[src/rtl/time_base_pkg.sv]
// Shared constants for the multi-channel timebase: default widths and divisors
// derived from the 16.368 MHz reference clock.
package time_base_pkg;

  localparam int unsigned REF_CLK_HZ = 16_368_000;

  // Pulse periods in reference-clock cycles: 0.1 s TIC, 0.9 ms accumulation.
  localparam int unsigned TIC_PERIOD_CYC = REF_CLK_HZ / 10;
  localparam int unsigned ACC_PERIOD_CYC = 14_731;

  localparam int unsigned DEF_CNT_W = 24;

  // A divisor of d yields a period of d+1 cycles.
  function automatic logic [DEF_CNT_W-1:0] div_for_period(input int unsigned cycles);
    return DEF_CNT_W'(cycles - 1);
  endfunction

  localparam logic [DEF_CNT_W-1:0] DEF_TIC_DIV = div_for_period(TIC_PERIOD_CYC);  // 24'h18F9BF
  localparam logic [DEF_CNT_W-1:0] DEF_ACC_DIV = div_for_period(ACC_PERIOD_CYC);  // 24'h398A

endpackage

[src/rtl/tb_div_chan.sv]
// One divider channel: down-counter with shadow-buffered divisor, run gating and
// an optional phase-realign (sync) input.
module tb_div_chan
  import time_base_pkg::*;
#(
  parameter int unsigned      CNT_W    = DEF_CNT_W,
  parameter logic [CNT_W-1:0] DEF      = CNT_W'(DEF_ACC_DIV),
  parameter bit               HAS_SYNC = 1'b0
) (
  input  logic             clk,
  input  logic             rst,
  input  logic             run,
  input  logic [CNT_W-1:0] divide,
  input  logic             div_wr,
  input  logic             sync_in,
  output logic             pulse,
  output logic [CNT_W-1:0] count,
  output logic             slip
);

  logic [CNT_W-1:0] cnt_q;
  logic [CNT_W-1:0] active_q;
  logic [CNT_W-1:0] pending_q;
  logic             pend_q;
  logic             slip_q;
  logic [CNT_W-1:0] eff_div;
  logic             reload;
  logic             do_sync;

  // A write landing on the reload cycle takes effect for that very reload.
  always_comb begin
    eff_div = active_q;
    if (div_wr) begin
      eff_div = divide;
    end else if (pend_q) begin
      eff_div = pending_q;
    end
  end

  assign pulse   = run && (cnt_q == '0);
  assign reload  = !run || pulse;
  assign do_sync = HAS_SYNC && run && sync_in && (cnt_q != '0);

  always_ff @(posedge clk or posedge rst) begin
    if (rst) begin
      cnt_q     <= DEF;
      active_q  <= DEF;
      pending_q <= DEF;
      pend_q    <= 1'b0;
      slip_q    <= 1'b0;
    end else begin
      slip_q <= 1'b0;
      if (reload) begin
        cnt_q    <= eff_div;
        active_q <= eff_div;
        pend_q   <= 1'b0;
      end else begin
        if (div_wr) begin
          pending_q <= divide;
          pend_q    <= 1'b1;
        end
        if (do_sync) begin
          cnt_q  <= '0;
          slip_q <= 1'b1;
        end else begin
          cnt_q <= cnt_q - 1'b1;
        end
      end
    end
  end

  assign count = cnt_q;
  assign slip  = slip_q;

endmodule

[src/rtl/time_base_multi.sv]
// Multi-channel timebase: preTIC/TIC pair with configurable lag, elapsed-TIC
// counter, and N_ACC independent accumulation-interrupt dividers.
module time_base_multi
  import time_base_pkg::*;
#(
  parameter int unsigned      CNT_W     = DEF_CNT_W,
  parameter int unsigned      N_ACC     = 2,
  parameter int unsigned      TIC_LAG   = 1,
  parameter int unsigned      TIC_NUM_W = 32,
  parameter logic [CNT_W-1:0] TIC_DEF   = CNT_W'(DEF_TIC_DIV),
  parameter logic [CNT_W-1:0] ACC_DEF   = CNT_W'(DEF_ACC_DIV)
) (
  input  logic                   clk,
  input  logic                   rst,
  input  logic                   run,
  input  logic [CNT_W-1:0]       tic_divide,
  input  logic                   tic_div_wr,
  input  logic [N_ACC*CNT_W-1:0] accum_divide,
  input  logic [N_ACC-1:0]       accum_div_wr,
  input  logic                   sync_in,
  output logic                   pre_tic_enable,
  output logic                   tic_enable,
  output logic [N_ACC-1:0]       accum_enable,
  output logic [CNT_W-1:0]       tic_count,
  output logic [N_ACC*CNT_W-1:0] accum_count,
  output logic [TIC_NUM_W-1:0]   tic_num,
  output logic                   sync_slip
);

  logic [TIC_LAG-1:0]   lag_q;
  logic [TIC_LAG-1:0]   lag_d;
  logic [TIC_NUM_W-1:0] tic_num_q;
  logic                 run_q;

  tb_div_chan #(
    .CNT_W    (CNT_W),
    .DEF      (TIC_DEF),
    .HAS_SYNC (1'b1)
  ) u_tic_chan (
    .clk     (clk),
    .rst     (rst),
    .run     (run),
    .divide  (tic_divide),
    .div_wr  (tic_div_wr),
    .sync_in (sync_in),
    .pulse   (pre_tic_enable),
    .count   (tic_count),
    .slip    (sync_slip)
  );

  for (genvar k = 0; k < int'(N_ACC); k++) begin : g_acc
    logic acc_slip_unused;

    tb_div_chan #(
      .CNT_W    (CNT_W),
      .DEF      (ACC_DEF),
      .HAS_SYNC (1'b0)
    ) u_acc_chan (
      .clk     (clk),
      .rst     (rst),
      .run     (run),
      .divide  (accum_divide[k*CNT_W +: CNT_W]),
      .div_wr  (accum_div_wr[k]),
      .sync_in (1'b0),
      .pulse   (accum_enable[k]),
      .count   (accum_count[k*CNT_W +: CNT_W]),
      .slip    (acc_slip_unused)
    );
  end

  // The lag line keeps shifting regardless of run so in-flight pulses still emerge.
  always_comb begin
    lag_d    = lag_q << 1;
    lag_d[0] = pre_tic_enable;
  end

  assign tic_enable = lag_q[TIC_LAG-1];

  always_ff @(posedge clk or posedge rst) begin
    if (rst) begin
      lag_q     <= '0;
      tic_num_q <= '0;
      run_q     <= 1'b0;
    end else begin
      lag_q <= lag_d;
      run_q <= run;
      if (run && !run_q) begin
        tic_num_q <= '0;
      end else if (run && tic_enable) begin
        tic_num_q <= tic_num_q + 1'b1;
      end
    end
  end

  assign tic_num = tic_num_q;

endmodule

[config.mk]
export PLATFORM = ihp-sg13g2
export DESIGN_NAME = time_base_multi
export DESIGN_NICKNAME = d
export VERILOG_FILES = /design/src/rtl/time_base_pkg.sv /design/src/rtl/tb_div_chan.sv /design/src/rtl/time_base_multi.sv
export SDC_FILE = /design/constraint.sdc
export NUM_CORES = 1
export LEC_CHECK = 0
export ABC_AREA = 0
export BUFFER_PORTS_ARGS = -buffer_cell sg13g2_buf_2
export CORE_ASPECT_RATIO = 1.2
export CORE_MARGIN = 20
export CORE_UTILIZATION = 25
export CTS_BUF_LIST = sg13g2_buf_16
export DETAILED_ROUTE_END_ITERATION = 16
export GPL_ROUTABILITY_DRIVEN = 0
export PLACE_DENSITY_LB_ADDON = 0.15
export SLEW_MARGIN = 5
export SYNTH_ARGS = -nofsm -noshare
export SYNTH_HDL_FRONTEND = slang
export SYNTH_SLANG_ARGS = --single-unit
[constraint.sdc]
create_clock -name clk -period 8.65 [get_ports clk]
set_input_delay 1.73 -clock clk [delete_from_list [all_inputs] [get_ports clk]]
set_output_delay 1.73 -clock clk [all_outputs]
set_load 0.005 [all_outputs]
[ihp-sg13g2_excerpts/config.mk]
# Some lines of ihp-sg13g2/config.mk
# The design's config.mk overrides what is set with ?=.
export DONT_USE_CELLS += \
sg13g2_lgcp_1 \
sg13g2_sighold \
sg13g2_slgcp_1 \
sg13g2_dfrbp_2
export CORE_MARGIN ?= 17.5
export PLACE_DENSITY ?= 0.65
export MIN_ROUTING_LAYER    ?= Metal2
export MAX_ROUTING_LAYER    ?= Metal5
[ihp-sg13g2_excerpts/tech.lef]
# Some lines of ihp-sg13g2/lef/sg13g2_tech.lef
LAYER Metal2
  TYPE ROUTING ;
  DIRECTION VERTICAL ;
  PITCH 0.48 ;
  WIDTH 0.20 ;
END Metal2
LAYER Metal3
  TYPE ROUTING ;
  DIRECTION HORIZONTAL ;
  PITCH 0.42 ;
  WIDTH 0.20 ;
END Metal3
LAYER Metal4
  TYPE ROUTING ;
  DIRECTION VERTICAL ;
  PITCH 0.48 ;
  WIDTH 0.20 ;
END Metal4
LAYER Metal5
  TYPE ROUTING ;
  DIRECTION HORIZONTAL ;
  PITCH 0.42 ;
  WIDTH 0.20 ;
END Metal5
# Some lines of ihp-sg13g2/lef/sg13g2_stdcell.lef
SITE CoreSite
  CLASS CORE ;
  SIZE 0.48 BY 3.78 ;
END CoreSite
[ihp-sg13g2_excerpts/setRC.tcl]
# Some lines of ihp-sg13g2/setRC.tcl
# kohm/um and pF/um, for estimates until the routed wires are extracted.
set_layer_rc -layer Metal2 -resistance 2.53519E-03 -capacitance 1.69121E-04
set_layer_rc -layer Metal3 -resistance 1.54329E-03 -capacitance 1.82832E-04
set_layer_rc -layer Metal4 -resistance 6.31424E-04 -capacitance 1.66454E-04
set_layer_rc -layer Metal5 -resistance 6.84051E-04 -capacitance 8.57431E-05
set_wire_rc -signal -resistance 2.07259E-03 -capacitance 1.73072E-04
set_wire_rc -clock -resistance 2.48603E-03 -capacitance 1.44812E-04
[ihp-sg13g2_excerpts/cells.lib]
/* Excerpt of the cell library that the flow read, with its values unchanged. Cells: for some kinds
   of gate, the type with the most total area after synthesis. Some cells of the worst setup path
   after layout are included. Some of that path's arcs have their delay table, in full. Other cells,
   attributes and tables are omitted. */
/* ihp-sg13g2/lib/sg13g2_stdcell_typ_1p20V_25C.lib */
library (sg13g2_stdcell_typ_1p20V_25C) {
  delay_model : table_lookup;
  capacitive_load_unit (1,pf);
  leakage_power_unit : "1pW";
  time_unit : "1ns";
  voltage_unit : "1V";
  nom_temperature : 25;
  nom_voltage : 1.2;
  operating_conditions (sg13g2_stdcell_typ_1p20V_25C) {
    process : 1;
    temperature : 25;
    voltage : 1.2;
  }
  lu_table_template (TIMING_DELAY_7x7ds1) {
    variable_1 : input_net_transition;
    variable_2 : total_output_net_capacitance;
  }
  cell (sg13g2_a21oi_1) {
    area : 9.072;
    cell_leakage_power : 114.477;
    pin (Y) {
      direction : "output";
      function : "!((A1*A2)+B1)";
    }
    pin (A1) {
      direction : "input";
      capacitance : 0.00301392;
    }
    pin (A2) {
      direction : "input";
      capacitance : 0.00304949;
    }
    pin (B1) {
      direction : "input";
      capacitance : 0.00287829;
    }
  }
  cell (sg13g2_buf_2) {
    area : 9.072;
    pin (X) {
      direction : "output";
      function : "A";
      timing () {
        related_pin : "A";
        timing_sense : positive_unate;
        timing_type : combinational;
        cell_rise (TIMING_DELAY_7x7ds1) {
          index_1 ("0.0186, 0.0966, 0.174, 0.3294, 0.6408, 1.263, 2.5074");
          index_2 ("0.001, 0.0468, 0.078, 0.1296, 0.216, 0.36, 0.6");
          values ( \
            "0.0560683, 0.126202, 0.169967, 0.241918, 0.362315, 0.562233, 0.895548", \
            "0.0935084, 0.164723, 0.20844, 0.280341, 0.400506, 0.601202, 0.934418", \
            "0.117733, 0.190429, 0.234213, 0.306203, 0.42641, 0.626761, 0.960431", \
            "0.152792, 0.229717, 0.272788, 0.344359, 0.46425, 0.664215, 0.997503", \
            "0.200937, 0.287749, 0.330368, 0.401223, 0.520785, 0.719891, 1.05289", \
            "0.26609, 0.368462, 0.411913, 0.48229, 0.601108, 0.800279, 1.13212", \
            "0.354724, 0.48041, 0.528316, 0.600564, 0.719995, 0.917843, 1.24889" \
          );
        }
      }
    }
    pin (A) {
      direction : "input";
      capacitance : 0.00261926;
    }
  }
  cell (sg13g2_dfrbpq_1) {
    area : 48.9888;
    cell_leakage_power : 510.516;
    pin (Q) {
      direction : "output";
      function : "IQ";
    }
    pin (CLK) {
      direction : "input";
      capacitance : 0.00276968;
    }
    pin (D) {
      direction : "input";
      capacitance : 0.00141962;
    }
    pin (RESET_B) {
      direction : "input";
      capacitance : 0.00508666;
    }
    ff (IQ,IQN) {
      clear : "RESET_B'";
      clocked_on : "CLK";
      next_state : "D";
    }
  }
  cell (sg13g2_mux2_1) {
    area : 18.144;
    cell_leakage_power : 246.339;
    pin (X) {
      direction : "output";
      function : "(!S*A0)+(S*A1)";
    }
    pin (A0) {
      direction : "input";
      capacitance : 0.00278055;
    }
    pin (A1) {
      direction : "input";
      capacitance : 0.00288461;
    }
    pin (S) {
      direction : "input";
      capacitance : 0.00505031;
    }
  }
  cell (sg13g2_nor3_1) {
    area : 9.072;
    pin (Y) {
      direction : "output";
      function : "!(A+B+C)";
      timing () {
        related_pin : "A";
        timing_sense : negative_unate;
        timing_type : combinational;
        cell_rise (TIMING_DELAY_7x7ds1) {
          index_1 ("0.0186, 0.0966, 0.174, 0.3294, 0.6408, 1.263, 2.5074");
          index_2 ("0.001, 0.0234, 0.039, 0.0648, 0.108, 0.18, 0.3");
          values ( \
            "0.0767666, 0.275602, 0.412142, 0.637529, 1.01487, 1.64369, 2.69153", \
            "0.10234, 0.302984, 0.439952, 0.666129, 1.04405, 1.67329, 2.72087", \
            "0.117871, 0.324683, 0.461865, 0.68812, 1.06613, 1.6956, 2.74491", \
            "0.138629, 0.36402, 0.503558, 0.730314, 1.10864, 1.73853, 2.78774", \
            "0.162883, 0.429912, 0.579687, 0.813857, 1.19485, 1.82446, 2.87327", \
            "0.189889, 0.530382, 0.701577, 0.958264, 1.3575, 1.99605, 3.04455", \
            "0.23146, 0.67351, 0.885641, 1.18532, 1.63072, 2.31122, 3.38852" \
          );
        }
      }
    }
    pin (A) {
      direction : "input";
      capacitance : 0.00301098;
    }
    pin (B) {
      direction : "input";
      capacitance : 0.00302226;
    }
    pin (C) {
      direction : "input";
      capacitance : 0.00289876;
    }
  }
  cell (sg13g2_o21ai_1) {
    area : 9.072;
    cell_leakage_power : 126.64;
    pin (Y) {
      direction : "output";
      function : "!((A1+A2)*B1)";
    }
    pin (A1) {
      direction : "input";
      capacitance : 0.00337155;
    }
    pin (A2) {
      direction : "input";
      capacitance : 0.0033406;
    }
    pin (B1) {
      direction : "input";
      capacitance : 0.00320963;
    }
  }
}
== Word-level counts from Yosys, hierarchy flattened ==
Index checks and enable logic that the tools add are counted.

* Output and inout port bits: 109
* Memories: 0
* Input bits: 79
* Bits in read-only memories: 0
* Word-level logic and storage cells: 66
* Memory bits (writable): 0
* Register bits: 254
* Latch bits: 0

* Shifts and indexed selects: 0
* Reduce and logical (&&, ||, !) cells: 23
* Equal/unequal tests: 0
* $lt $le $gt $ge: 0
* Divide/modulo/power cells: 0
* Add/subtract/negate cells: 4
* Muxes and demuxes: 20
* Bitwise operators: 3
* $mul: 0

{| class="wikitable"
|+ Operators by type and width
! operator !! count
|-
| $mux W24 || 10
|-
| $logic_not A24 Y1 || 3
|-
| $sub A24 B1 Y24 const B || 3
|-
| $mux W32 || 2
|-
| $add A32 B1 Y32 const B || 1
|-
| $reduce_bool A24 Y1 || 1
|-
| $mux W1 || 8
|-
| $reduce_bool A2 Y1 || 4
|-
| $logic_and A1 B1 Y1 || 7
|-
| $reduce_and A2 Y1 || 3
|-
| $logic_or A1 B1 Y1 || 3
|-
| $not A1 Y1 || 3
|-
| $logic_not A1 Y1 || 2
|}

== Logic depth before layout (Yosys ltp) ==
* Depth in word-level cells: 5
* Mapped depth: 9
* Gate-level depth less buffers: 5

== Modules after synthesis ==
A second synthesis with hierarchy kept.

* Cell total of the unflattened synthesis: 1351
* Area, all modules: 24180.4 um2

{| class="wikitable"
|+ By module, submodules not included
! module !! area each (um2) !! seq. area each (um2) !! cells an instance !! instances
|-
| tb_div_chan at g_acc[0].u_acc_chan ... || 6896.5 || 3576.2 || 371 || 2
|-
| tb_div_chan at u_tic_chan || 7079.8 || 3625.2 || 409 || 1
|-
| time_base_multi || 3307.6 || 1665.6 || 200 || 1
|}

== Worst setup path after synthesis ==
Ideal clock, no wire load.

* Kind: input -> output
* From: input run
* To: output accum_enable[0]
* Required time: 6.920 ns
* Path slack: 4.347 ns
* Buffers on the path: 5
* Cell stages on the path: 6
* Data arrival time: 2.573 ns
* Path through: buf_1 -> buf_1 -> buf_1 -> buf_1 -> and3_1 -> buf_1

* Cells in the longest elaborated chain, start to end: 1

{| class="wikitable"
|+ RTL lines
! element !! RTL line !! RTL
|-
| start, declared || time_base_multi.sv:15 || <nowiki>input logic run,</nowiki>
|-
| $logic_and A1 B1 Y1 || tb_div_chan.sv:40 || <nowiki>assign pulse = run && (cnt_q == '0);</nowiki>
|-
| end, declared || time_base_multi.sv:23 || <nowiki>output logic [N_ACC-1:0] accum_enable,</nowiki>
|}

No other way between the ends.

== Final worst setup path ==
* From: input run
* To: output accum_enable[1]

The elaborated chain is that of the path after synthesis.

== The excerpt's cells in the synthesized netlist ==
{| class="wikitable"
|+ Instances and area
! cell !! count !! total area (um2)
|-
| dfrbpq_1 || 254 || 12443.2
|-
| mux2_1 || 154 || 2794.2
|-
| o21ai_1 || 153 || 1388.0
|-
| a21oi_1 || 91 || 825.6
|-
| nor3_1 || 26 || 235.9
|-
| buf_2 || 15 || 136.1
|-
| types not in the excerpt (27) || 660 || 6351.9
|-
| all cells || 1353 || 24174.8
|}

== Cell delays on the worst setup path of the routed design ==
Extracted parasitics: loads include the wires, and delays are computed at the effective capacitance, not at the whole load.

* Kind: input -> output
* Input arrival: 1.7300 ns

{| class="wikitable"
|+ Arcs
! cell !! pins !! transitions !! input wire delay (ns) !! input transition (ns) !! fanout !! output load (pF) !! cell delay (ns)
|-
| buf_2 || A -> X || rise -> rise || 0.0002 || 0.0004 || 7 || 0.0651 || 0.1408
|-
| inv_1 || A -> Y || rise -> fall || 0.0029 || 0.1390 || 3 || 0.0135 || 0.0963
|-
| nor3_1 || A -> Y || fall -> rise || 0.0002 || 0.0718 || 1 || 0.0066 || 0.1439
|-
| buf_2 || A -> X || rise -> rise || 0.0001 || 0.1340 || 1 || 0.0110 || 0.1208
|}

* Data arrival time: 2.2355 ns
* Required time: 6.9200 ns
* Path slack: 4.6845 ns

==> flow_summary.json <==
{
  "grt_pass1_vias": 11100,
  "min_to": "u_tic_chan.active_q[21]$_DFFE_PP0P_",
  "fin_ws_ns": 4.68,
  "num_rows": 89,
  "routedWlPerCell_um": 34.6,
  "cap_viol_max_count": 0,
  "final_cell_mix": "dfrbpq_1, buf_2, mux2_1",
  "power_mw": 3.24,
  "startpoint_type": "primary input",
  "die_w_um": 324,
  "critPathKind": "in -> out",
  "grt_max_degree": 9,
  "via_per_inst": 6.25,
  "netlist_area_mm2": 0.0242,
  "powerDensity_mw_per_mm2": 117,
  "yosys_warnings": 1,
  "dpl_cell_area_mm2": 0.0258,
  "die_y_um": 381,
  "critPathMaxStageDelay_ns": 0.14,
  "grtUsagemetal3_pct": 10.7,
  "seq_area_frac_synth_pct": 51.5,
  "path_cells": "buf_2 > inv_1 > nor3_1 > buf_2",
  "drive_gt1_share_pct": 14.6,
  "antenna_left": 0,
  "finalSetupViolCount": 0,
  "htree_levels": 3,
  "cp_common_cell": "buf_2",
  "use_metal2_pct": 13.2,
  "p_leak_nw": 4380,
  "drt_iter0_markers": 369,
  "grtUsageTotal_pct": 5.92,
  "drc": 0,
  "timing.rr.start": "g_acc[0].u_acc_chan.count[0]$_DFF_PP0_",
  "endpoint_kind": "output pin",
  "dp_slack_ns": 4.65,
  "final.setup.tns_ns": 0,
  "clk_latency_ns": 0.27,
  "cts.sinks": 254,
  "drv_fanout": 0,
  "ir_drop_mv": 1.26,
  "io_buffers": 187,
  "synth_top_area_share_pct": 51.5,
  "worst_pin_slew_ns": 0.590,
  "cp_num_buf_inv": 3,
  "path_max_fanout": 7,
  "yosys.cell_types.count": 33,
  "wl_mm": 56.0,
  "hold_path.startpoint": "u_tic_chan.active_q[21]$_DFFE_PP0P_",
  "drv_slew": 0,
  "final_common_cell": "dfrbpq_1",
  "areaGrowthSynthToFinish_pct": 14.4,
  "hold_violations": 0,
  "die_area_mm2": 0.123,
  "syn-num-nets": 1432,
  "r2r_slack_ns": 6.18,
  "postCtsHoldBufs": 0,
  "hp-class": "reg -> reg",
  "cp.required_ns": 6.92,
  "cts_tree": "done",
  "critPathTopFamily": "buffers and inverters",
  "grt_pass1_wl_mm": 83.2,
  "ys_top_cells_by_area": "dfrbpq_1, mux2_1, o21ai_1, a21oi_1, xnor2_1",
  "fmax_mhz": 252,
  "postSynthAreaPerCell_um2": 17.9,
  "ys.flop_type": "dfrbpq_1",
  "io_pins": 188,
  "grt-ovfl-total": 0,
  "cts_setup_buffers": 0,
  "antenna_found_initial": 0,
  "clockRootBuffer": "buf_16",
  "route.vias.total": 10100,
  "core-area_mm2": 0.0954,
  "synth_seq_cells": 254,
  "skew_ns": 0.00640,
  "dr.pass1.iters": 4,
  "period_share_pct": 45.8,
  "status": "complete, no violations",
  "slew_headroom_pct": 76.5,
  "min_period_ns": 3.97,
  "worstPathArrival_ns": 2.24,
  "r2r-end": "g_acc[0].u_acc_chan.count[1]$_DFF_PP1_",
  "reg2reg_depth": 9,
  "post_cts_resized": 0,
  "synthCells": 1353,
  "yosysTopAreaCell": "dfrbpq_1",
  "cts_buffers": 41,
  "metal4_usage_pct": 0,
  "hold_depth": 2,
  "hold_slack_ns": 0.288,
  "n_antenna_cell": 0,
  "clk_pin_slew_worst_paths_ns": 0.03,
  "finalInstanceArea_mm2": 0.0277,
  "tapCellCount": 0,
  "rsz0062_at_grt": "false",
  "dp_hpwl_mm": 43.6,
  "slowest_stage": "buf_2",
  "busiest_layer": "Metal2",
  "nets": 1699,
  "cts_buffer_depth": 3,
  "start_util_pct": 25.3
}
sequential cells by signal, indices dropped and copies added, names as in the netlist, 2 cells and up:
name / cells
u_tic_chan.count: 24
u_tic_chan.active_q: 24
tic_num: 32
g_acc.u_acc_chan.count: 48
g_acc.u_acc_chan.pend_q: 2
g_acc.u_acc_chan.active_q: 48
u_tic_chan.pending_q: 24
g_acc.u_acc_chan.pending_q: 48
cell families (layout without fill, tap and decap cells):
group | Yosys count | count (layout) | synth area share [%]
buffers and inverters | 204 | 470 | 6.78
AND/OR/NAND/NOR | 378 | 378 | 14.4
XOR/XNOR | 55 | 55 | 3.30
AO/OA/AOI/OAI | 308 | 308 | 12.5
flip-flops | 254 | 254 | 51.5
multiplexers | 154 | 154 | 11.6
area by class of cell:
cell class / instances / area, µm²
fillers: 6384 / 67800
flip-flops and latches: 254 / 12400
multi-input cells: 895 / 10100
repair buffers: 328 / 2720
clock buffers: 41 / 1860
inverters: 100 / 544
clock inverters: 1 / 7.26
stage by stage:
step                      cells  utilization [%]
after global routing       1619             29.0
after CTS                  1619             29.0
after detailed placement   1577             27.0
after global placement     1577             27.0
after floorplan            1353                -
final                      1619             29.0
worst reg2reg max path, delay by kind of cell, from the launching register on:
family                 cells  stage delay, ns
and+or+nand+nor            4            1.29
buffers and inverters      4            0.76
DFF                        1            0.21
AOI/OAI and AO/OA          1            0.08
where the power goes:
| part | switching (mW) | total [mW] | internal, mW |
|---|---|---|---|
| clock network | 0.377 | 1.07 | 0.691 |
| logic | 0.168 | 0.344 | 0.176 |
| registers | 0.0696 | 1.83 | 1.76 |
worst max path at each step:
stage	startpoint	endpoint	slack (ns)	depth (start not counted)
finish	run	accum_enable[1]	4.68	4
global route	run	accum_enable[1]	4.61	4
CTS	run	accum_enable[1]	4.65	4
detailed placement	run	accum_enable[1]	4.65	4
global placement	run	accum_enable[1]	4.64	4
floorplan	rst	g_acc[0].u_acc_chan.active_q[0]$_DFFE_PP0P_	2.42	1
layer usage:
| layer | part of all wire [%] | vias up | wire length [µm] |
|---|---|---|---|
| Metal1 | - | 5381 | - |
| Metal2 | 49 | 4681 | 27400 |
| Metal3 | 50 | 51 | 28200 |
| Metal4 | 0.66 | 0 | 370 |
| Metal5 | 0 | - | 0 |
synth_stat cells (all sizes together) (22+ instances only):
cell type and n:
nand4 23, dfrbpq 254, nor2b 40, nor2 65
nand3 34, buf 104, nor3 27, mux2 154
inv 100, a21o 45, xnor2 43, nand2b 22
nand2 83, a21oi 91, o21ai 153
(Power assumes the default switching activity.)
